The PDK used here is IHP SG13G2 with a modified .lib file: the timing, capacitance and power values were changed, while the .lef, .gds and wire RC files are unchanged. All results below are for the modified .lib, and differ from what the original PDK gives.

## src/rtl/cv32e40p_instr_obi_arbiter.sv

```systemverilog
// cv32e40p_instr_obi_arbiter
// Two-requester OBI instruction-fetch arbiter onto one memory port.
// m0 = core prefetch, m1 = debug/aux fetch. Responses return in order and
// are routed back through an ID FIFO that is MAX_OUTSTANDING entries deep.
// Optional feature: define CV32E40P_INSTR_ARB_RR_EN for round-robin
// arbitration. Without it, m0 always has priority over m1.
// Grant, rvalid and request paths are combinational because OBI needs
// same-cycle handshakes. protocol_err_o is registered, so it pulses on the
// cycle after the unexpected rvalid.
module cv32e40p_instr_obi_arbiter #(
    parameter int MAX_OUTSTANDING = 2
) (
    input  logic        clk,
    input  logic        rst_n,
    input  logic        m0_req_i,
    input  logic [31:0] m0_addr_i,
    output logic        m0_gnt_o,
    output logic        m0_rvalid_o,
    output logic [31:0] m0_rdata_o,
    output logic        m0_err_o,
    input  logic        m1_req_i,
    input  logic [31:0] m1_addr_i,
    output logic        m1_gnt_o,
    output logic        m1_rvalid_o,
    output logic [31:0] m1_rdata_o,
    output logic        m1_err_o,
    output logic        instr_req_o,
    output logic [31:0] instr_addr_o,
    input  logic        instr_gnt_i,
    input  logic        instr_rvalid_i,
    input  logic [31:0] instr_rdata_i,
    input  logic        instr_err_i,
    output logic        busy_o,
    output logic        protocol_err_o
);

    localparam int CW = $clog2(MAX_OUTSTANDING + 1);
    localparam int PW = (MAX_OUTSTANDING > 1) ? $clog2(MAX_OUTSTANDING) : 1;
    localparam logic [CW-1:0] COUNT_MAX = CW'(MAX_OUTSTANDING);
    localparam logic [PW-1:0] PTR_LAST  = PW'(MAX_OUTSTANDING - 1);

    logic [CW-1:0] r_count;
    logic [PW-1:0] r_wptr;
    logic [PW-1:0] r_rptr;
    logic          r_fifo_id [MAX_OUTSTANDING];
    logic          r_locked;
    logic          r_lock_id;
    logic          r_protocol_err;
`ifdef CV32E40P_INSTR_ARB_RR_EN
    logic          r_last;
`endif

    logic          w_owner;
    logic          w_owner_req;
    logic          w_empty;
    logic          w_pop;
    logic          w_room;
    logic          w_issue;
    logic          w_accept;
    logic          w_head;

    // Advance a FIFO pointer and wrap it at the configured depth.
    function automatic logic [PW-1:0] ptr_inc(input logic [PW-1:0] p);
        if (p == PTR_LAST) begin
            return {PW{1'b0}};
        end else begin
            return p + PW'(1);
        end
    endfunction

    // Pick the owner. A locked owner is kept; otherwise arbitrate among the active requesters.
    always_comb begin
        w_owner = 1'b0;
        if (r_locked) begin
            w_owner = r_lock_id;
        end else if (m0_req_i && m1_req_i) begin
`ifdef CV32E40P_INSTR_ARB_RR_EN
            w_owner = ~r_last;
`else
            w_owner = 1'b0;
`endif
        end else if (m1_req_i) begin
            w_owner = 1'b1;
        end else begin
            w_owner = 1'b0;
        end
    end

    assign w_owner_req = w_owner ? m1_req_i : m0_req_i;
    assign w_empty     = (r_count == {CW{1'b0}});
    assign w_pop       = instr_rvalid_i & ~w_empty & rst_n;
    // Issue is allowed at full capacity when a response frees a slot in the same cycle.
    assign w_room      = (r_count != COUNT_MAX) | w_pop;
    assign w_issue     = rst_n & w_owner_req & w_room;
    assign w_accept    = w_issue & instr_gnt_i;
    assign w_head      = r_fifo_id[r_rptr];

    assign instr_req_o    = w_issue;
    assign instr_addr_o   = w_owner ? m1_addr_i : m0_addr_i;
    assign m0_gnt_o       = w_accept & ~w_owner;
    assign m1_gnt_o       = w_accept & w_owner;
    assign m0_rvalid_o    = w_pop & ~w_head;
    assign m1_rvalid_o    = w_pop & w_head;
    assign m0_rdata_o     = instr_rdata_i;
    assign m1_rdata_o     = instr_rdata_i;
    assign m0_err_o       = instr_err_i;
    assign m1_err_o       = instr_err_i;
    assign busy_o         = (r_count != {CW{1'b0}}) | m0_req_i | m1_req_i;
    assign protocol_err_o = r_protocol_err;

    // Outstanding counter. Saturating guards keep it inside 0..MAX_OUTSTANDING.
    always_ff @(posedge clk or negedge rst_n) begin
        if (!rst_n) begin
            r_count <= {CW{1'b0}};
        end else begin
            case ({w_accept, w_pop})
                2'b10:   if (r_count != COUNT_MAX) r_count <= r_count + CW'(1);
                2'b01:   if (r_count != {CW{1'b0}}) r_count <= r_count - CW'(1);
                default: r_count <= r_count;
            endcase
        end
    end

    // In-order ID FIFO: push the owner on an accepted request, pop on a response.
    always_ff @(posedge clk or negedge rst_n) begin
        if (!rst_n) begin
            r_wptr <= {PW{1'b0}};
            r_rptr <= {PW{1'b0}};
            for (int i = 0; i < MAX_OUTSTANDING; i++) begin
                r_fifo_id[i] <= 1'b0;
            end
        end else begin
            if (w_accept) begin
                r_fifo_id[r_wptr] <= w_owner;
                r_wptr            <= ptr_inc(r_wptr);
            end
            if (w_pop) begin
                r_rptr <= ptr_inc(r_rptr);
            end
        end
    end

    // Hold the owner while its request is issued but not yet granted.
    always_ff @(posedge clk or negedge rst_n) begin
        if (!rst_n) begin
            r_locked  <= 1'b0;
            r_lock_id <= 1'b0;
        end else if (w_issue && !instr_gnt_i) begin
            r_locked  <= 1'b1;
            r_lock_id <= w_owner;
        end else begin
            r_locked  <= 1'b0;
            r_lock_id <= r_lock_id;
        end
    end

    // Flag a response that arrives with nothing outstanding, as a one-cycle pulse.
    always_ff @(posedge clk or negedge rst_n) begin
        if (!rst_n) begin
            r_protocol_err <= 1'b0;
        end else begin
            r_protocol_err <= instr_rvalid_i & w_empty;
        end
    end

`ifdef CV32E40P_INSTR_ARB_RR_EN
    // Remember the last granted requester. It resets to m1 so that m0 wins the first conflict.
    always_ff @(posedge clk or negedge rst_n) begin
        if (!rst_n) begin
            r_last <= 1'b1;
        end else if (w_accept) begin
            r_last <= w_owner;
        end else begin
            r_last <= r_last;
        end
    end
`endif

endmodule

```

## config.mk

```make
export PLATFORM = ihp-sg13g2
export DESIGN_NAME = cv32e40p_instr_obi_arbiter
export DESIGN_NICKNAME = d
export VERILOG_FILES = /design/src/rtl/cv32e40p_instr_obi_arbiter.sv
export SDC_FILE = /design/constraint.sdc
export NUM_CORES = 1
export LEC_CHECK = 0
export ABC_CLOCK_PERIOD_IN_PS = 1400
export BUFFER_PORTS_ARGS = -buffer_cell sg13g2_buf_2
export CORE_MARGIN = 25
export CORE_UTILIZATION = 33
export DETAILED_ROUTE_END_ITERATION = 7
export GPL_ROUTABILITY_DRIVEN = 0
export LIB_FILES = /design/modified/sg13g2_stdcell_typ_1p20V_25C.lib
export PLACE_DENSITY_LB_ADDON = 0.25
export SLEW_MARGIN = 20
export SYNTH_ARGS = -nofsm -noshare
export SYNTH_HDL_FRONTEND = slang
export SYNTH_SLANG_ARGS = --single-unit
```

## constraint.sdc

```tcl
create_clock -name clk -period 1.4 [get_ports clk]
set_clock_uncertainty 0.2 [all_clocks]
set_input_delay 0.21 -clock clk [delete_from_list [all_inputs] [get_ports clk]]
set_output_delay 0.21 -clock clk [all_outputs]
set_load 0.03 [all_outputs]
```

## ihp-sg13g2_excerpts/config.mk

```make
# Excerpt of ihp-sg13g2/config.mk
# A value set with ?= is a default, which the design's own settings replace.
export DONT_USE_CELLS += \
sg13g2_lgcp_1 \
sg13g2_sighold \
sg13g2_slgcp_1 \
sg13g2_dfrbp_2
export IO_PLACER_V ?= Metal2
export IO_PLACER_H ?= Metal3
export CORE_MARGIN ?= 17.5
export PLACE_DENSITY ?= 0.65
export MIN_ROUTING_LAYER    ?= Metal2
export MAX_ROUTING_LAYER    ?= Metal5
```

## ihp-sg13g2_excerpts/tech.lef

```lef
# Excerpt of ihp-sg13g2/lef/sg13g2_tech.lef
LAYER Metal1
  TYPE ROUTING ;
  DIRECTION HORIZONTAL ;
  PITCH 0.42 ;
  WIDTH 0.16 ;
END Metal1
LAYER Metal2
  TYPE ROUTING ;
  DIRECTION VERTICAL ;
  PITCH 0.48 ;
  WIDTH 0.20 ;
END Metal2
LAYER Metal3
  TYPE ROUTING ;
  DIRECTION HORIZONTAL ;
  PITCH 0.42 ;
  WIDTH 0.20 ;
END Metal3
LAYER Metal4
  TYPE ROUTING ;
  DIRECTION VERTICAL ;
  PITCH 0.48 ;
  WIDTH 0.20 ;
END Metal4
LAYER Metal5
  TYPE ROUTING ;
  DIRECTION HORIZONTAL ;
  PITCH 0.42 ;
  WIDTH 0.20 ;
END Metal5
# Excerpt of ihp-sg13g2/lef/sg13g2_stdcell.lef
SITE CoreSite
  CLASS CORE ;
  SIZE 0.48 BY 3.78 ;
END CoreSite
```

## ihp-sg13g2_excerpts/setRC.tcl

```tcl
# Excerpt of ihp-sg13g2/setRC.tcl
# Resistance in kohm and capacitance in pF, per um of wire. Final timing uses extracted values instead.
set_layer_rc -layer Metal2 -resistance 2.53519E-03 -capacitance 1.69121E-04
set_layer_rc -layer Metal3 -resistance 1.54329E-03 -capacitance 1.82832E-04
set_layer_rc -layer Metal4 -resistance 6.31424E-04 -capacitance 1.66454E-04
set_layer_rc -layer Metal5 -resistance 6.84051E-04 -capacitance 8.57431E-05
set_wire_rc -signal -resistance 2.07259E-03 -capacitance 1.73072E-04
set_wire_rc -clock -resistance 2.48603E-03 -capacitance 1.44812E-04
```

## ihp-sg13g2_excerpts/modified/cells.lib

```liberty
/* modified .lib: these are not the original PDK's values */
/* Excerpt of the modified library that the flow read. Cells: for some kinds of gate, the type with
   the most total area after synthesis (run 1). It also covers part of the worst setup path after
   synthesis (run 1). Some of that path's arcs have their delay table, with only the index points
   near the path's slews and loads. Where several tables fit an arc's edges, the slowest sets its
   delay; tables that set no delay on this path are left out. The other tables are samples, cut to
   their first index points. Other cells, attributes and tables are omitted. */
/* /design/modified/sg13g2_stdcell_typ_1p20V_25C.lib (modified) */
library (sg13g2_stdcell_typ_1p20V_25C) {
  delay_model : table_lookup;
  capacitive_load_unit (1,pf);
  leakage_power_unit : "1pW";
  time_unit : "1ns";
  voltage_unit : "1V";
  nom_voltage : 1.2;
  power_lut_template (POWER_7x7ds1) {
    variable_1 : input_transition_time;
    variable_2 : total_output_net_capacitance;
  }
  lu_table_template (TIMING_DELAY_7x7ds1) {
    variable_1 : input_net_transition;
    variable_2 : total_output_net_capacitance;
  }
  power_lut_template (passive_POWER_7x1ds1) {
    variable_1 : input_transition_time;
  }
  cell (sg13g2_a21o_1) {
    area : 12.7008;
    pin (X) {
      direction : "output";
      function : "((A1*A2)+B1)";
      timing () {
        related_pin : "B1";
        timing_sense : positive_unate;
        timing_type : combinational;
        when : "(A1 * !A2)";
        cell_rise (TIMING_DELAY_7x7ds1) {
          index_1 ("0.0186, 0.0966");
          index_2 ("0.001, 0.0234, 0.039");
          values ( \
            "0.0401994, 0.0905783, 0.123465", \
            "0.0660809, 0.117646, 0.150635" \
          );
        }
      }
    }
    pin (A1) {
      direction : "input";
      capacitance : 0.00260888;
    }
    pin (A2) {
      direction : "input";
      capacitance : 0.00269505;
    }
    pin (B1) {
      direction : "input";
      capacitance : 0.00252636;
    }
  }
  cell (sg13g2_a221oi_1) {
    area : 14.5152;
    cell_leakage_power : 85.2422;
    pin (Y) {
      direction : "output";
      function : "!((A1*A2)+(B1*B2)+C1)";
    }
    pin (A1) {
      direction : "input";
      capacitance : 0.00284789;
    }
    pin (A2) {
      direction : "input";
      capacitance : 0.00288237;
    }
    pin (B1) {
      direction : "input";
      capacitance : 0.00280755;
    }
    pin (B2) {
      direction : "input";
      capacitance : 0.00289977;
    }
    pin (C1) {
      direction : "input";
      capacitance : 0.00274166;
    }
  }
  cell (sg13g2_and2_1) {
    area : 9.072;
    cell_leakage_power : 74.3094;
    pin (X) {
      direction : "output";
      function : "(A*B)";
      timing () {
        related_pin : "A";
        timing_sense : positive_unate;
        timing_type : combinational;
        cell_rise (TIMING_DELAY_7x7ds1) {
          index_1 ("0.0186, 0.0966, 0.174");
          index_2 ("0.001, 0.0234");
          values ( \
            "0.0682864, 0.139134", \
            "0.101442, 0.173292", \
            "0.123199, 0.195901" \
          );
        }
      }
    }
    pin (A) {
      direction : "input";
      capacitance : 0.00239001;
    }
    pin (B) {
      direction : "input";
      capacitance : 0.00238395;
    }
  }
  cell (sg13g2_buf_1) {
    area : 7.2576;
    cell_leakage_power : 81.6346;
    pin (X) {
      direction : "output";
      function : "A";
      internal_power () {
        related_pin : "A";
        rise_power (POWER_7x7ds1) {
          index_1 ("0.0186, 0.0966");
          index_2 ("0.001, 0.0234");
          values ( \
            "0.00382866, 0.00410336", \
            "0.00364684, 0.003872" \
          );
        }
      }
    }
    pin (A) {
      direction : "input";
      capacitance : 0.00190125;
    }
  }
  cell (sg13g2_buf_2) {
    area : 9.072;
    pin (X) {
      direction : "output";
      function : "A";
      timing () {
        related_pin : "A";
        timing_sense : positive_unate;
        timing_type : combinational;
        cell_rise (TIMING_DELAY_7x7ds1) {
          index_1 ("0.0186, 0.0966, 0.174");
          index_2 ("0.001, 0.0468");
          values ( \
            "0.0342017, 0.0769832", \
            "0.0570401, 0.100481", \
            "0.0718171, 0.116162" \
          );
        }
      }
    }
    pin (A) {
      direction : "input";
      capacitance : 0.00220018;
    }
  }
  cell (sg13g2_dfrbpq_1) {
    area : 48.9888;
    cell_leakage_power : 321.625;
    pin (Q) {
      direction : "output";
      function : "IQ";
      timing () {
        related_pin : "CLK";
        timing_sense : non_unate;
        timing_type : rising_edge;
        cell_rise (TIMING_DELAY_7x7ds1) {
          index_1 ("0.0186, 0.0966");
          index_2 ("0.001, 0.0234");
          values ( \
            "0.10004, 0.141796", \
            "0.124085, 0.166209" \
          );
        }
      }
    }
    pin (CLK) {
      direction : "input";
      capacitance : 0.00276968;
      internal_power () {
        rise_power (passive_POWER_7x1ds1) {
          index_1 ("0.0186, 0.0966");
          values ( \
            "0.00651761, 0.00628969" \
          );
        }
      }
    }
    pin (D) {
      direction : "input";
      capacitance : 0.00141962;
    }
    pin (RESET_B) {
      direction : "input";
      capacitance : 0.00508666;
    }
    ff (IQ,IQN) {
      clear : "RESET_B'";
      clocked_on : "CLK";
      next_state : "D";
    }
  }
  cell (sg13g2_inv_1) {
    area : 5.4432;
    cell_leakage_power : 61.7431;
    pin (Y) {
      direction : "output";
      function : "!(A)";
      timing () {
        related_pin : "A";
        timing_sense : negative_unate;
        timing_type : combinational;
        cell_fall (TIMING_DELAY_7x7ds1) {
          index_1 ("0.0186, 0.0966");
          index_2 ("0.001, 0.0234");
          values ( \
            "0.0137198, 0.0497823", \
            "0.0273821, 0.0813165" \
          );
        }
      }
    }
    pin (A) {
      direction : "input";
      capacitance : 0.00289612;
    }
  }
  cell (sg13g2_mux2_1) {
    area : 18.144;
    cell_leakage_power : 189.681;
    pin (X) {
      direction : "output";
      function : "(!S*A0)+(S*A1)";
      timing () {
        related_pin : "S";
        timing_sense : negative_unate;
        timing_type : combinational;
        when : "(A0 * !A1)";
        cell_fall (TIMING_DELAY_7x7ds1) {
          index_1 ("0.0186, 0.0966, 0.174");
          index_2 ("0.0234, 0.039");
          values ( \
            "0.141232, 0.16616", \
            "0.164218, 0.18923", \
            "0.178816, 0.20393" \
          );
        }
      }
      internal_power () {
        related_pin : "S";
        rise_power (POWER_7x7ds1) {
          index_1 ("0.0186, 0.0966");
          index_2 ("0.001, 0.0234");
          values ( \
            "0.00798756, 0.00832249", \
            "0.00790718, 0.00822512" \
          );
        }
      }
    }
    pin (A0) {
      direction : "input";
      capacitance : 0.00255811;
    }
    pin (A1) {
      direction : "input";
      capacitance : 0.00265384;
    }
    pin (S) {
      direction : "input";
      capacitance : 0.00464629;
    }
  }
  cell (sg13g2_nand2_1) {
    area : 7.2576;
    cell_leakage_power : 86.9328;
    pin (Y) {
      direction : "output";
      function : "!(A*B)";
      timing () {
        related_pin : "A";
        timing_sense : negative_unate;
        timing_type : combinational;
        cell_rise (TIMING_DELAY_7x7ds1) {
          index_1 ("0.0186, 0.0966, 0.174");
          index_2 ("0.001, 0.0234");
          values ( \
            "0.0168113, 0.0642766", \
            "0.0323421, 0.0958396", \
            "0.0400927, 0.120848" \
          );
        }
      }
    }
    pin (A) {
      direction : "input";
      capacitance : 0.00288593;
    }
    pin (B) {
      direction : "input";
      capacitance : 0.00297812;
    }
  }
  cell (sg13g2_nor2b_1) {
    area : 9.072;
    cell_leakage_power : 127.653;
    pin (Y) {
      direction : "output";
      function : "!(A+!B_N)";
    }
    pin (A) {
      direction : "input";
      capacitance : 0.00271884;
    }
    pin (B_N) {
      direction : "input";
      capacitance : 0.00210731;
    }
  }
  cell (sg13g2_nor3_1) {
    area : 9.072;
    pin (Y) {
      direction : "output";
      function : "!(A+B+C)";
      timing () {
        related_pin : "C";
        timing_sense : negative_unate;
        timing_type : combinational;
        cell_rise (TIMING_DELAY_7x7ds1) {
          index_1 ("0.0186, 0.0966, 0.174");
          index_2 ("0.001, 0.0234");
          values ( \
            "0.0313329, 0.145865", \
            "0.045559, 0.162632", \
            "0.0549467, 0.179919" \
          );
        }
      }
    }
    pin (A) {
      direction : "input";
      capacitance : 0.00280021;
    }
    pin (B) {
      direction : "input";
      capacitance : 0.0028107;
    }
    pin (C) {
      direction : "input";
      capacitance : 0.00269585;
    }
  }
  cell (sg13g2_or2_1) {
    area : 9.072;
    cell_leakage_power : 63.1923;
    pin (X) {
      direction : "output";
      function : "(A+B)";
      timing () {
        related_pin : "A";
        timing_sense : positive_unate;
        timing_type : combinational;
        cell_rise (TIMING_DELAY_7x7ds1) {
          index_1 ("0.0186, 0.0966, 0.174");
          index_2 ("0.001, 0.0234, 0.039");
          values ( \
            "0.052421, 0.113777, 0.15417", \
            "0.0869833, 0.148826, 0.189268", \
            "0.109272, 0.171924, 0.212327" \
          );
        }
      }
    }
    pin (A) {
      direction : "input";
      capacitance : 0.00214781;
    }
    pin (B) {
      direction : "input";
      capacitance : 0.00199849;
    }
  }
  cell (sg13g2_xnor2_1) {
    area : 14.5152;
    cell_leakage_power : 101.279;
    pin (Y) {
      direction : "output";
      function : "!(A^B)";
      timing () {
        related_pin : "A";
        timing_sense : non_unate;
        timing_type : combinational;
        cell_rise (TIMING_DELAY_7x7ds1) {
          index_1 ("0.0186, 0.0966, 0.174");
          index_2 ("0.001, 0.0234, 0.039");
          values ( \
            "0.041341, 0.141675, 0.210024", \
            "0.0622727, 0.166123, 0.234748", \
            "0.0752759, 0.187239, 0.256457" \
          );
        }
      }
    }
    pin (A) {
      direction : "input";
      capacitance : 0.00455365;
    }
    pin (B) {
      direction : "input";
      capacitance : 0.00412153;
    }
  }
}
```

The following results are with the modified .lib, not the original.
Word-level counts from Yosys, hierarchy flattened
Cells that the tools add are included.
W data, S select, Z words.
{"block": "word_totals", "input_bits": 103, "word_cells": 63, "output_inout_bits": 105, "ff_bits": 9}
{"block": "classes", "n_addsub": 4, "n_bitwise": 18, "n_lt_le_gt_ge": 3, "n_reduce_logical": 8, "n_eq_ne": 5, "muxes": 17}
{"operator": "$mux W32", "n": 1}
{"operator": "$mux W1", "n": 11}
{"operator": "$and A1 B1 Y1", "n": 10}
{"operator": "$ne A2 B2 Y1 const B", "n": 3}
{"operator": "$ge A2 B2 Y1 const B", "n": 2}
{"operator": "$mux W2", "n": 2}
{"operator": "$not A1 Y2", "n": 2}
{"operator": "$pmux W2 S2", "n": 1}
{"operator": "$reduce_bool A2 Y1", "n": 2}
{"operator": "$logic_and A1 B1 Y1", "n": 3}
{"operator": "$not A1 Y1", "n": 3}
{"operator": "$or A1 B1 Y1", "n": 3}
{"operator": "$reduce_and A3 Y1", "n": 1}
{"operator": "$add A1 B1 Y1 const B", "n": 2}
{"operator": "$add A2 B1 Y2 const B", "n": 1}
{"operator": "$bwmux W2", "n": 1}
{"operator": "$eq A2 B1 Y1 const B", "n": 1}
{"operator": "$eq A2 B2 Y1 const B", "n": 1}
{"operator": "$logic_not A2 Y1", "n": 1}
{"operator": "$lt A2 B1 Y1 const B", "n": 1}
{"operator": "$sub A2 B1 Y2 const B", "n": 1}
{"operator": "$demux W1 S1", "n": 1}
{"operator": "$logic_not A1 Y1", "n": 1}

Longest topological paths before layout
Gate-level depths: netlist (run 1).
{"block": "logic_depth", "word_depth": 10, "depth_mapped": 6, "mapped_depth_nobuf": 4}

Least setup slack after synthesis (run 1)
OpenSTA, ideal clock, no wires.
{"block": "synth_path", "path_type": "input port to output port", "start": "input m1_req_i", "end": "output instr_addr_o[10]", "path_stages": 6, "slack_ns": 0.328, "t_arrival_ns": 0.662, "path_buffers": 2, "t_required_ns": 0.990, "path_cell_list": "inv_1 > nor3_1 > a21o_1 > buf_2 > buf_1 > mux2_1"}
{"block": "synth_between", "elab_chain_len": 4, "word_cells_on_any_way": 5, "classes_between": "mux (4); reduce/logical (1)"}
{"item": "start, declared", "line": "21", "rtl": "input logic m1_req_i,"}
{"item": "$mux W1 or $logic_and A1 B1 Y1 (tied branches)", "line": "82, 76"}
{"item": "$mux W1 *", "line": "76", "rtl": "end else if (m0_req_i && m1_req_i) begin"}
{"item": "$mux W1 *", "line": "74", "rtl": "if (r_locked) begin"}
{"item": "$mux W32 *", "line": "99", "rtl": "assign instr_addr_o = w_owner ? m1_addr_i : m0_addr_i;"}
{"item": "end, declared", "line": "28", "rtl": "output logic [31:0] instr_addr_o,"}
Mark *: on every way between the ends. The rest lies on a longest branch, timed or not.

Final worst setup path (run 1)
{"block": "layout_path", "start": "input m1_req_i", "end": "output instr_addr_o[26]"}
The elaborated chain is that of the path after synthesis.

Use of the excerpt's cells after synthesis (run 1)
{"lib_cell": "mux2_1", "n": 36, "total_area_um2": 653.2}
{"lib_cell": "buf_1", "n": 67, "total_area_um2": 486.3}
{"lib_cell": "dfrbpq_1", "n": 9, "total_area_um2": 440.9}
{"lib_cell": "xnor2_1", "n": 4, "total_area_um2": 58.1}
{"lib_cell": "nand2_1", "n": 5, "total_area_um2": 36.3}
{"lib_cell": "inv_1", "n": 6, "total_area_um2": 32.7}
{"lib_cell": "buf_2", "n": 3, "total_area_um2": 27.2}
{"lib_cell": "nor2b_1", "n": 3, "total_area_um2": 27.2}
{"lib_cell": "and2_1", "n": 2, "total_area_um2": 18.1}
{"lib_cell": "nor3_1", "n": 2, "total_area_um2": 18.1}
{"lib_cell": "or2_1", "n": 2, "total_area_um2": 18.1}
{"lib_cell": "a221oi_1", "n": 1, "total_area_um2": 14.5}
{"lib_cell": "a21o_1", "n": 1, "total_area_um2": 12.7}
{"lib_cell": "types not in the excerpt (10)", "n": 15, "total_area_um2": 150.6}
{"lib_cell": "all cells", "n": 156, "total_area_um2": 1994.0}

Cell delays on the worst setup path before layout (run 1)
OpenSTA, ideal clock, no wires.
{"block": "synth_path_start", "path_type": "input port to output port", "input_arrival_ns": 0.2100}
{"lib_cell": "inv_1", "arc": "A->Y", "edge_in_out": "rise->fall", "in_slew_ns": 0.0000, "fanout": 2, "load_pF": 0.0055, "arc_delay_ns": 0.0168, "out_arrival_ns": 0.2268}
{"lib_cell": "nor3_1", "arc": "C->Y", "edge_in_out": "fall->rise", "in_slew_ns": 0.0136, "fanout": 1, "load_pF": 0.0026, "arc_delay_ns": 0.0385, "out_arrival_ns": 0.2653}
{"lib_cell": "a21o_1", "arc": "B1->X", "edge_in_out": "rise->rise", "in_slew_ns": 0.0414, "fanout": 1, "load_pF": 0.0022, "arc_delay_ns": 0.0506, "out_arrival_ns": 0.3159}
{"lib_cell": "buf_2", "arc": "A->X", "edge_in_out": "rise->rise", "in_slew_ns": 0.0196, "fanout": 10, "load_pF": 0.0392, "arc_delay_ns": 0.0702, "out_arrival_ns": 0.3861}
{"lib_cell": "buf_1", "arc": "A->X", "edge_in_out": "rise->rise", "in_slew_ns": 0.0545, "fanout": 10, "load_pF": 0.0362, "arc_delay_ns": 0.1016, "out_arrival_ns": 0.4878}
{"lib_cell": "mux2_1", "arc": "S->X", "edge_in_out": "rise->fall", "in_slew_ns": 0.0947, "fanout": 1, "load_pF": 0.0300, "arc_delay_ns": 0.1742, "out_arrival_ns": 0.6620}
{"block": "synth_path_end", "t_arrival_ns": 0.6620, "t_required_ns": 0.9900, "slack_ns": 0.3280}

The following results are with the modified .lib, not the original.
==> impl_metrics.json, run 1 <==
{
  "powerDensity_nw_per_um2": 358.3,
  "synthDominantCellAreaShare_pct": 32.76,
  "tns_ns": 0,
  "h-tree-depth": 1,
  "vias_per_cell": 5.423,
  "cts.repair.resized": 0,
  "timing_max_transition_violations_final": 0,
  "cp_data_required_time_ns": 0.99,
  "post_route_cells_drive_above_1_share_pct": 53.85,
  "initial_core_util_pct": 34.13,
  "worst_ir_drop_vdd_v": 0.001330,
  "sw_frac_of_total_pct": 38.70,
  "post-route-util_pct": 44.50,
  "die_width_um": 127.7,
  "timing_worst_setup_path_type": "input pin to output port",
  "wl_per_cell_um": 36.99,
  "timing.fmax_mhz": 842.7,
  "timing_worst_slew_pin_value_ns": 0.1797,
  "dp.final_hpwl_mm": 6.976,
  "global_routing_usage_summed_across_all_routing_layers_pct": 6.126,
  "worstSkewPairLatency_ns": 0.10,
  "finalCriticalPeriod_ns": 1.187,
  "grt_overflow": 0,
  "first_global_vias": 1250,
  "critPathMaxFanout": 8,
  "drt_first_iter_violations": 65,
  "status": "completed",
  "syn2layout_area_growth_pct": 30.39,
  "clkSinkCount": 9,
  "cp.buffers_inverters": 4,
  "tritoncts": "built",
  "final_setup_violation_count": 0,
  "io_buffer_count": 108,
  "die-area_um2": 16320,
  "synth_seq_area_share_pct": 22.11,
  "power_frac_comb_pct": 53.3,
  "wire_length_of_the_first_global_routing_pass_mm": 10.22,
  "timing.critical_path.mode_cell": "sg13g2_buf_2",
  "num_tap_cells": 0,
  "worstPathCellList": "buf_2 -> inv_1 -> nor3_1 -> a21o_1 -> buf_1 -> mux2_1 -> buf_2",
  "internal_power_mw": 0.5709,
  "critical_path.max_stage_delay_ns": 0.14,
  "syn_nets": 259,
  "clock-root-buffer": "sg13g2_buf_4",
  "layout.nets": 312,
  "synth.avg_cell_area_um2": 12.78,
  "fillCellCount": 371,
  "timing.critical_path.to_type": "output port",
  "postSynthRegisterBits": 9,
  "total_switching_power_mw": 0.3606,
  "cpLargestDelayFamily": "buffers and inverters",
  "synth_top_area_cell": "sg13g2_mux2_1",
  "chipHeight_um": 127.7,
  "drc": 0,
  "antenna_found_initial": 0,
  "power.static_leakage_nw": 163.7,
  "max-clock-path-buffers": 2,
  "diodes": 0,
  "metal3RoutedLength_mm": 3.753,
  "detail_route.first_pass.iterations": 4,
  "netlist_top_cells_area": "sg13g2_mux2_1, sg13g2_buf_1, sg13g2_dfrbpq_1, sg13g2_xnor2_1, sg13g2_nand2_1",
  "mappedNetlistArea_um2": 1994,
  "synth.yosys.warnings": 1,
  "row_count": 20,
  "top_level_ports": 208,
  "floorplan.core_area_um2": 5842,
  "vias": 1128,
  "type_of_origin_of_the_critical_path": "input pin",
  "critical_path_arrival_ns": 0.78,
  "ant_nets": 0,
  "power.share.clock_pct": 11.7,
  "grt_max_degree": 9,
  "timing.max_cap.violations": 0,
  "min-delay-path-class": "flop to flop",
  "relative_slew_slack_pct": 92.83,
  "critical-path-slowest-cell": "sg13g2_buf_1",
  "max_fanout_violation_count": 0,
  "final_min_period_over_clock_period_pct": 84.76,
  "unrepaired_setup_endpoints_after_global_routing": "false",
  "netlist_instances": 156,
  "cts_made_buffers": 3,
  "wl_mm": 7.694,
  "synth.distinct_cells": 23,
  "wl_metal2_mm": 3.728,
  "clkSlewWorstSetupHoldPaths_ns": 0.02,
  "sequentialPowerShare_pct": 35.0,
  "metal4RoutedLength_um": 212,
  "report.final.hold_viol_count": 0
}
[routing by layer]
layer	part of all wire, %	GRT usage, %	up-vias
Metal2	48	12.92	528
Metal1	-	-	560
Metal5	0	0	-
Metal4	2.8	0.7856	0
Metal3	49	11.05	40
[placed cells by master (no fill, tap or decap), types with 3 or more instances in the layout]
| master | count |
|---|---|
| sg13g2_nand2_1 | 5 |
| sg13g2_buf_1 | 8 |
| sg13g2_xnor2_1 | 4 |
| sg13g2_buf_4 | 3 |
| sg13g2_nor2b_1 | 3 |
| sg13g2_inv_1 | 7 |
| sg13g2_mux2_1 | 36 |
| sg13g2_dfrbpq_1 | 9 |
| sg13g2_buf_2 | 108 |
| sg13g2_nor2_1 | 3 |
[power by group through the flow]
stage | Combinational [mW] | Sequential, mW | Clock [mW]
after global routing | 0.538 | 0.337 | 0.123
final | 0.496 | 0.326 | 0.109
after detailed placement | 0.473 | 0.333 | 0
after CTS | 0.502 | 0.327 | 0.113
after floorplan | 0.435 | 0.325 | 0
after global placement | 0.471 | 0.330 | 0
[state kept, by name (all words and copies together), names as in the netlist]
signal          cells
r_rptr              1
r_locked            1
r_count             2
r_wptr              1
protocol_err_o      1
r_lock_id           1
r_fifo_id           2
[cell usage after synthesis, drive strengths merged]
cell and number:
nand2b 2, a21o 1, nand4 2, xnor2 4, and3 1, nor2b 3, buf 70, nor2 3
nor3 2, or2 3, a221oi 1, a22oi 1, nand2 5, a21oi 1, nand3 2, and4 1
and2 2, dfrbpq 9, mux2 36, nand3b 1, inv 6
[per-stage QoR]
| step | power, mW | area (µm²) | worst slack [ns] | hold WS, ns | std cells |
|---|---|---|---|---|---|
| after floorplan | 0.7602 | 1994 | 0.3280 | -0.02991 | 156 |
| after global placement | 0.8014 | 2518 | 0.2252 | -0.02192 | 202 |
| after detailed placement | 0.8057 | 2518 | 0.2004 | -0.02252 | 202 |
| after CTS | 0.9426 | 2600 | 0.1998 | 0.003869 | 208 |
| after global routing | 0.9975 | 2600 | 0.1586 | 0.02340 | 208 |
| final | 0.9316 | 2600 | 0.2133 | 0.002977 | 208 |
[logic make-up (layout without fill, tap and decap cells)]
| kind of cell | Yosys count | after routing | synth area share (%) |
|---|---|---|---|
| buffers and inverters | 76 | 128 | 27.39 |
| multiplexers | 36 | 36 | 32.76 |
| AND/OR/NAND/NOR | 27 | 27 | 12.47 |
| flip-flops | 9 | 9 | 22.11 |
| AO/OA/AOI/OAI | 4 | 4 | 2.364 |
| XOR/XNOR | 4 | 4 | 2.912 |
[worst paths after layout]
kind / start / end / slack (ns) / cells past startpoint
hold reg to reg: r_fifo_id[0] / r_fifo_id[0] / 0.003 / 1
hold / removal: r_fifo_id[0] / r_fifo_id[0] / 0.003 / 1
setup / recovery: m1_req_i / instr_addr_o[26] / 0.21 / 7
max in group asynchronous: rst_n / r_lock_id / 0.81 / 2
setup reg to reg: r_count[0] / r_count[1] / 0.57 / 4
min in group asynchronous: rst_n / protocol_err_o / 0.03 / 1
[layout make-up]
cell class,count,area (µm²),share of cell area (%)
Clock buffer,3,43.55,1.675
Clock inverter,1,5.443,0.2094
Timing Repair Buffer,118,1071,41.17
Inverter,6,32.66,1.256
Multi-Input combinational cell,71,1007,38.73
Sequential cell,9,440.9,16.96
[what timing repair did]
item,in CTS,in global routing
hold buffers,2,0
setup buffers,0,0
endpoints found under the hold margin,2,0
No activity file was read; power rests on OpenSTA's default activity.
==> run 2: changes to the inputs <==
--- a/config.mk
+++ b/config.mk
@@ -5,10 +5,11 @@
 export SDC_FILE = /design/constraint.sdc
 export NUM_CORES = 1
 export LEC_CHECK = 0
-export ABC_CLOCK_PERIOD_IN_PS = 1400
+export ABC_AREA = 1
+export ABC_CLOCK_PERIOD_IN_PS = 1200
 export BUFFER_PORTS_ARGS = -buffer_cell sg13g2_buf_2
 export CORE_MARGIN = 25
-export CORE_UTILIZATION = 33
+export CORE_UTILIZATION = 31
 export DETAILED_ROUTE_END_ITERATION = 7
 export GPL_ROUTABILITY_DRIVEN = 0
 export LIB_FILES = /design/modified/sg13g2_stdcell_typ_1p20V_25C.lib
==> constraint.sdc (replaced) <==
create_clock -name clk -period 1.2 [get_ports clk]
set_clock_uncertainty 0.2 [all_clocks]
set_input_delay 0.18 -clock clk [delete_from_list [all_inputs] [get_ports clk]]
set_output_delay 0.18 -clock clk [all_outputs]
set_load 0.03 [all_outputs]
The following results are with the modified .lib, not the original.
==> run 2 against run 1 <==
Effect of this change:
- wire length fell by 10%
- critical path depth did not move
- sequential power rose by 18%
- final cell count rose by 9.1%
- largest cell class unchanged
- largest power group unchanged
==> impl_metrics.json, run 2 <==
{
  "floorplan.core_area_um2": 6363,
  "ant_nets": 0,
  "top_level_ports": 208,
  "postSynthRegisterBits": 9,
  "max-clock-path-buffers": 2,
  "first_global_vias": 1309,
  "relative_slew_slack_pct": 94.74,
  "top_usage_layer": "Metal2",
  "synth.distinct_cells": 21,
  "postLayoutSetupSlackWorst_ns": 0.1084,
  "synth.area.mux_share_pct": 28.50,
  "postCtsHoldBufs": 6,
  "antenna_found_initial": 0,
  "syn2layout_area_growth_pct": 33.21,
  "cts_made_buffers": 3,
  "chipHeight_um": 131.1,
  "biggestRegsByFlops": "r_count (2), r_fifo_id (2)",
  "grt_overflow": 0,
  "mappedNetlistArea_um2": 2038,
  "netlist_top_cells_area": "sg13g2_mux2_1, sg13g2_buf_1, sg13g2_dfrbpq_1, sg13g2_nor2_1, sg13g2_inv_1",
  "critical_path.max_stage_delay_ns": 0.21,
  "layout.cells.most_common": "sg13g2_buf_2",
  "drt_first_iter_violations": 58,
  "num_tap_cells": 0,
  "cell_area_reported_after_detailed_placement_um2": 2567,
  "fillCellCount": 421,
  "post_cts.repair.setup_buffers": 0,
  "synth_seq_area_share_pct": 21.64,
  "h-tree-depth": 1,
  "wl_per_cell_um": 30.40,
  "final_min_period_over_clock_period_pct": 90.97,
  "synth.avg_cell_area_um2": 11.99,
  "critPathMaxFanout": 4,
  "finalCriticalPeriod_ns": 1.092,
  "reg2reg_setup_slack_ns": 0.28,
  "synth.yosys.warnings": 1,
  "row_count": 21,
  "synth_comb_area_leader": "buffers and inverters",
  "type_of_origin_of_the_critical_path": "input pin",
  "timing_worst_setup_path_type": "input pin to output port",
  "wl_metal2_mm": 4.060,
  "metal4RoutedLength_um": 7,
  "status": "completed",
  "rr_startpoint": "r_count[1]",
  "worst_setup_path_startpoint": "instr_gnt_i",
  "synth.cells.most_frequent": "sg13g2_buf_1, sg13g2_mux2_1, sg13g2_nor2_1",
  "timing_max_transition_violations_final": 0,
  "detail_route.first_pass.iterations": 3,
  "wire_length_of_the_first_global_routing_pass_mm": 9.842,
  "metal3RoutedLength_mm": 2.832,
  "diodes": 0,
  "global_route.usage.metal3_pct": 7.955,
  "synth_most_common_cell": "sg13g2_buf_1",
  "drc": 0,
  "vias_per_cell": 4.960,
  "grt_max_degree": 8,
  "multi_input_area_um2": 1003,
  "grtUsagemetal4_pct": 0.1583,
  "critPathCapture": "m0_gnt_o",
  "global_routing_usage_summed_across_all_routing_layers_pct": 5.271,
  "synth-simple-area-share_pct": 18.70,
  "synthDominantCellAreaShare_pct": 28.50,
  "synth_top_area_cell": "sg13g2_mux2_1",
  "powerDensity_nw_per_um2": 450.3,
  "dp.final_hpwl_mm": 6.295,
  "min-delay-path-class": "input pin to asynchronous set/reset pin",
  "finalInstanceArea_um2": 2714,
  "worstSkewPairLatency_ns": 0.10,
  "report.final.hold_viol_count": 0,
  "initial_core_util_pct": 32.02,
  "tns_ns": 0,
  "crit-reg2reg-capture": "protocol_err_o",
  "clock-root-buffer": "sg13g2_buf_4",
  "die_width_um": 131.1,
  "critical-path-slowest-cell": "sg13g2_dlygate4sd3_1",
  "post-place-ws_ns": 0.09561,
  "timing.critical_path.mode_cell": "sg13g2_buf_2",
  "metal2_resource_use_gr_pct": 13.64,
  "final.hold.worst_slack_ns": 0.01463,
  "worstPathCellList": "dlygate4sd3_1 -> buf_2 -> inv_1 -> nor3_2 -> inv_2 -> nor2_1 -> buf_2",
  "critical_path_arrival_ns": 0.71,
  "unrepaired_setup_endpoints_after_global_routing": "false",
  "timing_worst_slew_pin_value_ns": 0.1319,
  "r2r.worst_path.cells": 3,
  "mostFrequentLayoutCells": "sg13g2_buf_2, sg13g2_mux2_1, sg13g2_nor2_1, sg13g2_inv_1, sg13g2_dfrbpq_1",
  "max_fanout_violation_count": 0,
  "tritoncts": "built",
  "timing.critical_path.to_type": "output port",
  "synth-compound-area-share_pct": 1.336,
  "ys.flop_type": "sg13g2_dfrbpq_1",
  "post_route_cells_drive_above_1_share_pct": 53.74,
  "clkSinkCount": 9,
  "regArea_um2": 440.9,
  "timing.max_cap.violations": 0,
  "clkSlewWorstSetupHoldPaths_ns": 0.02,
  "timing.fmax_mhz": 916.1,
  "syn_nets": 273,
  "io_buffer_count": 108,
  "finish.cell_count_without_fillers": 227,
  "wl_mm": 6.900,
  "worst_ir_drop_vdd_v": 0.002428,
  "power.static_leakage_nw": 183.8,
  "layout.nets": 331,
  "cts.repair.resized": 0,
  "xor_and_xnor_area_share_after_synthesis_pct": 0.7124,
  "post-place-cells": 217,
  "netlist_instances": 170,
  "cp_data_required_time_ns": 0.82,
  "die-area_um2": 17180,
  "vias": 1126,
  "final_setup_violation_count": 0
}
==> run 2: area by class of cell <==
type	count	share of cell area [%]
Clock buffer	3	1.604
Clock inverter	1	0.2005
Inverter	13	2.674
Multi-Input combinational cell	78	36.97
Sequential cell	9	16.24
Timing Repair Buffer	123	42.31
==> run 2: how the worst min path moves through the flow <==
stage	depth (start not counted)	slack [ns]	endpoint	start
floorplan	1	-0.04	protocol_err_o	r_count[0]
global placement	2	-0.03	r_fifo_id[0]	r_fifo_id[0]
detailed placement	1	-0.03	protocol_err_o	r_count[0]
CTS	1	0.01	r_wptr	rst_n
global route	1	0.02	r_wptr	rst_n
finish	1	0.01	r_wptr	rst_n
==> run 2: worst max-delay path: cells and delay by family <==
kind | cells | cell delay [ns]
buf+inv | 5 | 0.40
simple gates | 2 | 0.14
==> run 2: stage by stage <==
step / power (mW) / util [%]
final: 1.222 / 42.66
after global routing: 1.317 / 42.66
after CTS: 1.237 / 42.66
after detailed placement: 1.046 / 40.35
after global placement: 1.037 / 40.35
after floorplan: 0.9688 / -
==> run 2: cell families after synthesis <==
| logic type | count (synthesis) |
|---|---|
| AND/OR/NAND/NOR | 42 |
| flip-flops | 9 |
| AO/OA/AOI/OAI | 3 |
| XOR/XNOR | 1 |
| multiplexers | 32 |
| buffers and inverters | 83 |
==> run 2: routing by layer <==
layer / share of wire [%] / up-vias
Metal1: - / 602
Metal2: 59 / 520
Metal3: 41 / 4
Metal4: 0.10 / 0
Metal5: 0 / -
==> run 2: report_power, final <==
| group | internal, mW | switching (mW) | total, mW |
|---|---|---|---|
| Clock | 0.0637 | 0.0648 | 0.129 |
| Combinational | 0.316 | 0.394 | 0.710 |
| Sequential | 0.337 | 0.0470 | 0.384 |
| Total | 0.717 | 0.505 | 1.22 |
==> run 3: changes to the inputs <==
--- a/config.mk
+++ b/config.mk
@@ -11,9 +11,8 @@
 export CORE_MARGIN = 25
 export CORE_UTILIZATION = 31
 export DETAILED_ROUTE_END_ITERATION = 7
-export GPL_ROUTABILITY_DRIVEN = 0
 export LIB_FILES = /design/modified/sg13g2_stdcell_typ_1p20V_25C.lib
-export PLACE_DENSITY_LB_ADDON = 0.25
+export PLACE_DENSITY = 0.92
 export SLEW_MARGIN = 20
 export SYNTH_ARGS = -nofsm -noshare
 export SYNTH_HDL_FRONTEND = slang
The following results are with the modified .lib, not the original.
==> run 3 against run 2 <==
Effect of this change:
- register-to-register slack improved by 0.03 ns
- highest routed layer unchanged
- sequential power barely moved
- power fell by 0.67%
- flip-flop and latch count did not move
- critical path type unchanged
- largest power group unchanged
- clock power barely moved
- die area did not move
- global-route usage fell by 0.20 points
- final area fell by 0.94%
==> impl_metrics.json, run 3 (same netlist as run 2, synthesis figures left out) <==
{
  "chipHeight_um": 131.1,
  "wl_metal2_mm": 3.102,
  "metal4RoutedLength_um": 25,
  "timing.fmax_mhz": 918.6,
  "reg2reg_setup_slack_ns": 0.31,
  "metal3RoutedLength_mm": 3.657,
  "max_fanout_violation_count": 0,
  "worst_ir_drop_vdd_v": 0.003460,
  "r2r.worst_path.cells": 3,
  "dp.final_hpwl_mm": 6.221,
  "timing_worst_setup_path_type": "input pin to output port",
  "h-tree-depth": 1,
  "crit-reg2reg-capture": "protocol_err_o",
  "final_min_period_over_clock_period_pct": 90.72,
  "mostFrequentLayoutCells": "sg13g2_buf_2, sg13g2_mux2_1, sg13g2_nor2_1, sg13g2_inv_1, sg13g2_dfrbpq_1",
  "sequentialPowerShare_pct": 31.6,
  "diodes": 0,
  "die-area_um2": 17180,
  "powerDensity_nw_per_um2": 451.5,
  "cts_made_buffers": 3,
  "finalCriticalPeriod_ns": 1.089,
  "timing_max_transition_violations_final": 0,
  "row_count": 21,
  "timing_worst_slew_pin_value_ns": 0.1299,
  "unrepaired_setup_endpoints_after_global_routing": "false",
  "sw_frac_of_total_pct": 41.35,
  "ant_nets": 0,
  "report.final.hold_viol_count": 0,
  "vias": 1085,
  "grt_max_degree": 9,
  "initial_core_util_pct": 32.02,
  "cts.repair.resized": 0,
  "detail_route.first_pass.iterations": 4,
  "gp_congestion": 0.6048,
  "dr.max_layer_used": "Metal4",
  "antenna_found_initial": 0,
  "drt_first_iter_violations": 25,
  "global_routing_usage_summed_across_all_routing_layers_pct": 5.069,
  "wl_per_cell_um": 30.29,
  "wl_mm": 6.784,
  "layout.cells.most_common": "sg13g2_buf_2",
  "floorplan.core_area_um2": 6363,
  "finish.cell_count_without_fillers": 224,
  "die_width_um": 131.1,
  "top_level_ports": 208,
  "critical-path-slowest-cell": "sg13g2_buf_1",
  "worstSkewPairLatency_ns": 0.10,
  "wire_length_of_the_first_global_routing_pass_mm": 9.360,
  "power_frac_comb_pct": 57.9,
  "rr_startpoint": "r_count[1]",
  "min-delay-path-class": "input pin to asynchronous set/reset pin",
  "critical_path.max_stage_delay_ns": 0.14,
  "layout.nets": 328,
  "post-place-cells": 214,
  "vias_per_cell": 4.844,
  "clkSlewWorstSetupHoldPaths_ns": 0.02,
  "cp_data_required_time_ns": 0.82,
  "post_route_cells_drive_above_1_share_pct": 53.57,
  "clkSinkCount": 9,
  "final_setup_violation_count": 0,
  "timing.critical_path.to_type": "output port",
  "type_of_origin_of_the_critical_path": "input pin",
  "total_switching_power_mw": 0.5020,
  "first_global_vias": 1192,
  "drc": 0,
  "clock-root-buffer": "sg13g2_buf_4",
  "power.share.clock_pct": 10.5,
  "tns_ns": 0,
  "relative_slew_slack_pct": 94.82,
  "grt_overflow": 0,
  "timing.critical_path.mode_cell": "sg13g2_buf_2",
  "biggestRegsByFlops": "r_count (2), r_fifo_id (2)",
  "io_buffer_count": 108,
  "critPathMaxFanout": 8,
  "internal_power_mw": 0.7119,
  "num_tap_cells": 0,
  "critical_path_arrival_ns": 0.71,
  "status": "completed",
  "worstPathCellList": "buf_2 -> inv_1 -> nor3_2 -> nor2b_1 -> buf_1 -> mux2_1 -> buf_2",
  "max-clock-path-buffers": 2,
  "syn2layout_area_growth_pct": 31.97,
  "tritoncts": "built",
  "timing.max_cap.violations": 0,
  "power.static_leakage_nw": 187.3
}
-- run 3: metrics by stage --
stage / utilization (%) / hold slack, ns / setup WS, ns / power [mW] / area [µm²]
finish: 42.26 / 0.01237 / 0.1113 / 1.214 / 2689
global route: 42.26 / 0.008842 / 0.05267 / 1.314 / 2689
CTS: 42.26 / 0.01019 / 0.09691 / 1.227 / 2689
detailed placement: 39.95 / -0.03078 / 0.1009 / 1.037 / 2542
global placement: 39.95 / -0.03291 / 0.1209 / 1.019 / 2542
floorplan: - / -0.04364 / 0.2593 / 0.9688 / 2038
-- run 3: routing by layer --
metal   vias up  global-route usage, %
Metal1      592                      -
Metal2      483                  10.08
Metal3       10                  10.07
Metal4        0                0.05277
Metal5        -                      0
-- run 3: cell type report --
| type | instances | area (µm²) |
|---|---|---|
| Sequential cell | 9 | 440.9 |
| Fill cell | 403 | 3674 |
| Inverter | 13 | 72.58 |
| Timing Repair Buffer | 120 | 1123 |
| Clock buffer | 3 | 43.55 |
| Multi-Input combinational cell | 78 | 1003 |
| Clock inverter | 1 | 5.443 |
-- run 3: repair_timing --
item / 4_1_cts / 5_1_grt
setup buffers: 0 / 0
endpoints found under the hold margin: 5 / 0
hold buffers: 6 / 0
-- run 3: worst max-delay path, delay by kind of cell --
| kind | cells | cell delay [ns] |
|---|---|---|
| buf+inv | 4 | 0.28 |
| mux | 1 | 0.14 |
| simple gates | 2 | 0.12 |
-- run 3: power groups by stage --
stage	clock network [mW]	registers, mW	logic (mW)
floorplan	0	0.382	0.587
global placement	0	0.387	0.633
detailed placement	0	0.388	0.649
CTS	0.132	0.382	0.714
global route	0.143	0.394	0.778
finish	0.127	0.383	0.704
-- run 3: worst max-delay path by stage --
stage | startpoint | end | slack (ns) | depth (start not counted)
detailed placement | m1_req_i | instr_addr_o[28] | 0.10 | 7
global placement | m1_req_i | instr_addr_o[28] | 0.12 | 7
CTS | r_locked | instr_addr_o[21] | 0.1 | 5
floorplan | m1_req_i | m0_gnt_o | 0.26 | 9
global route | r_locked | instr_addr_o[29] | 0.05 | 5
finish | m1_req_i | instr_addr_o[19] | 0.11 | 7
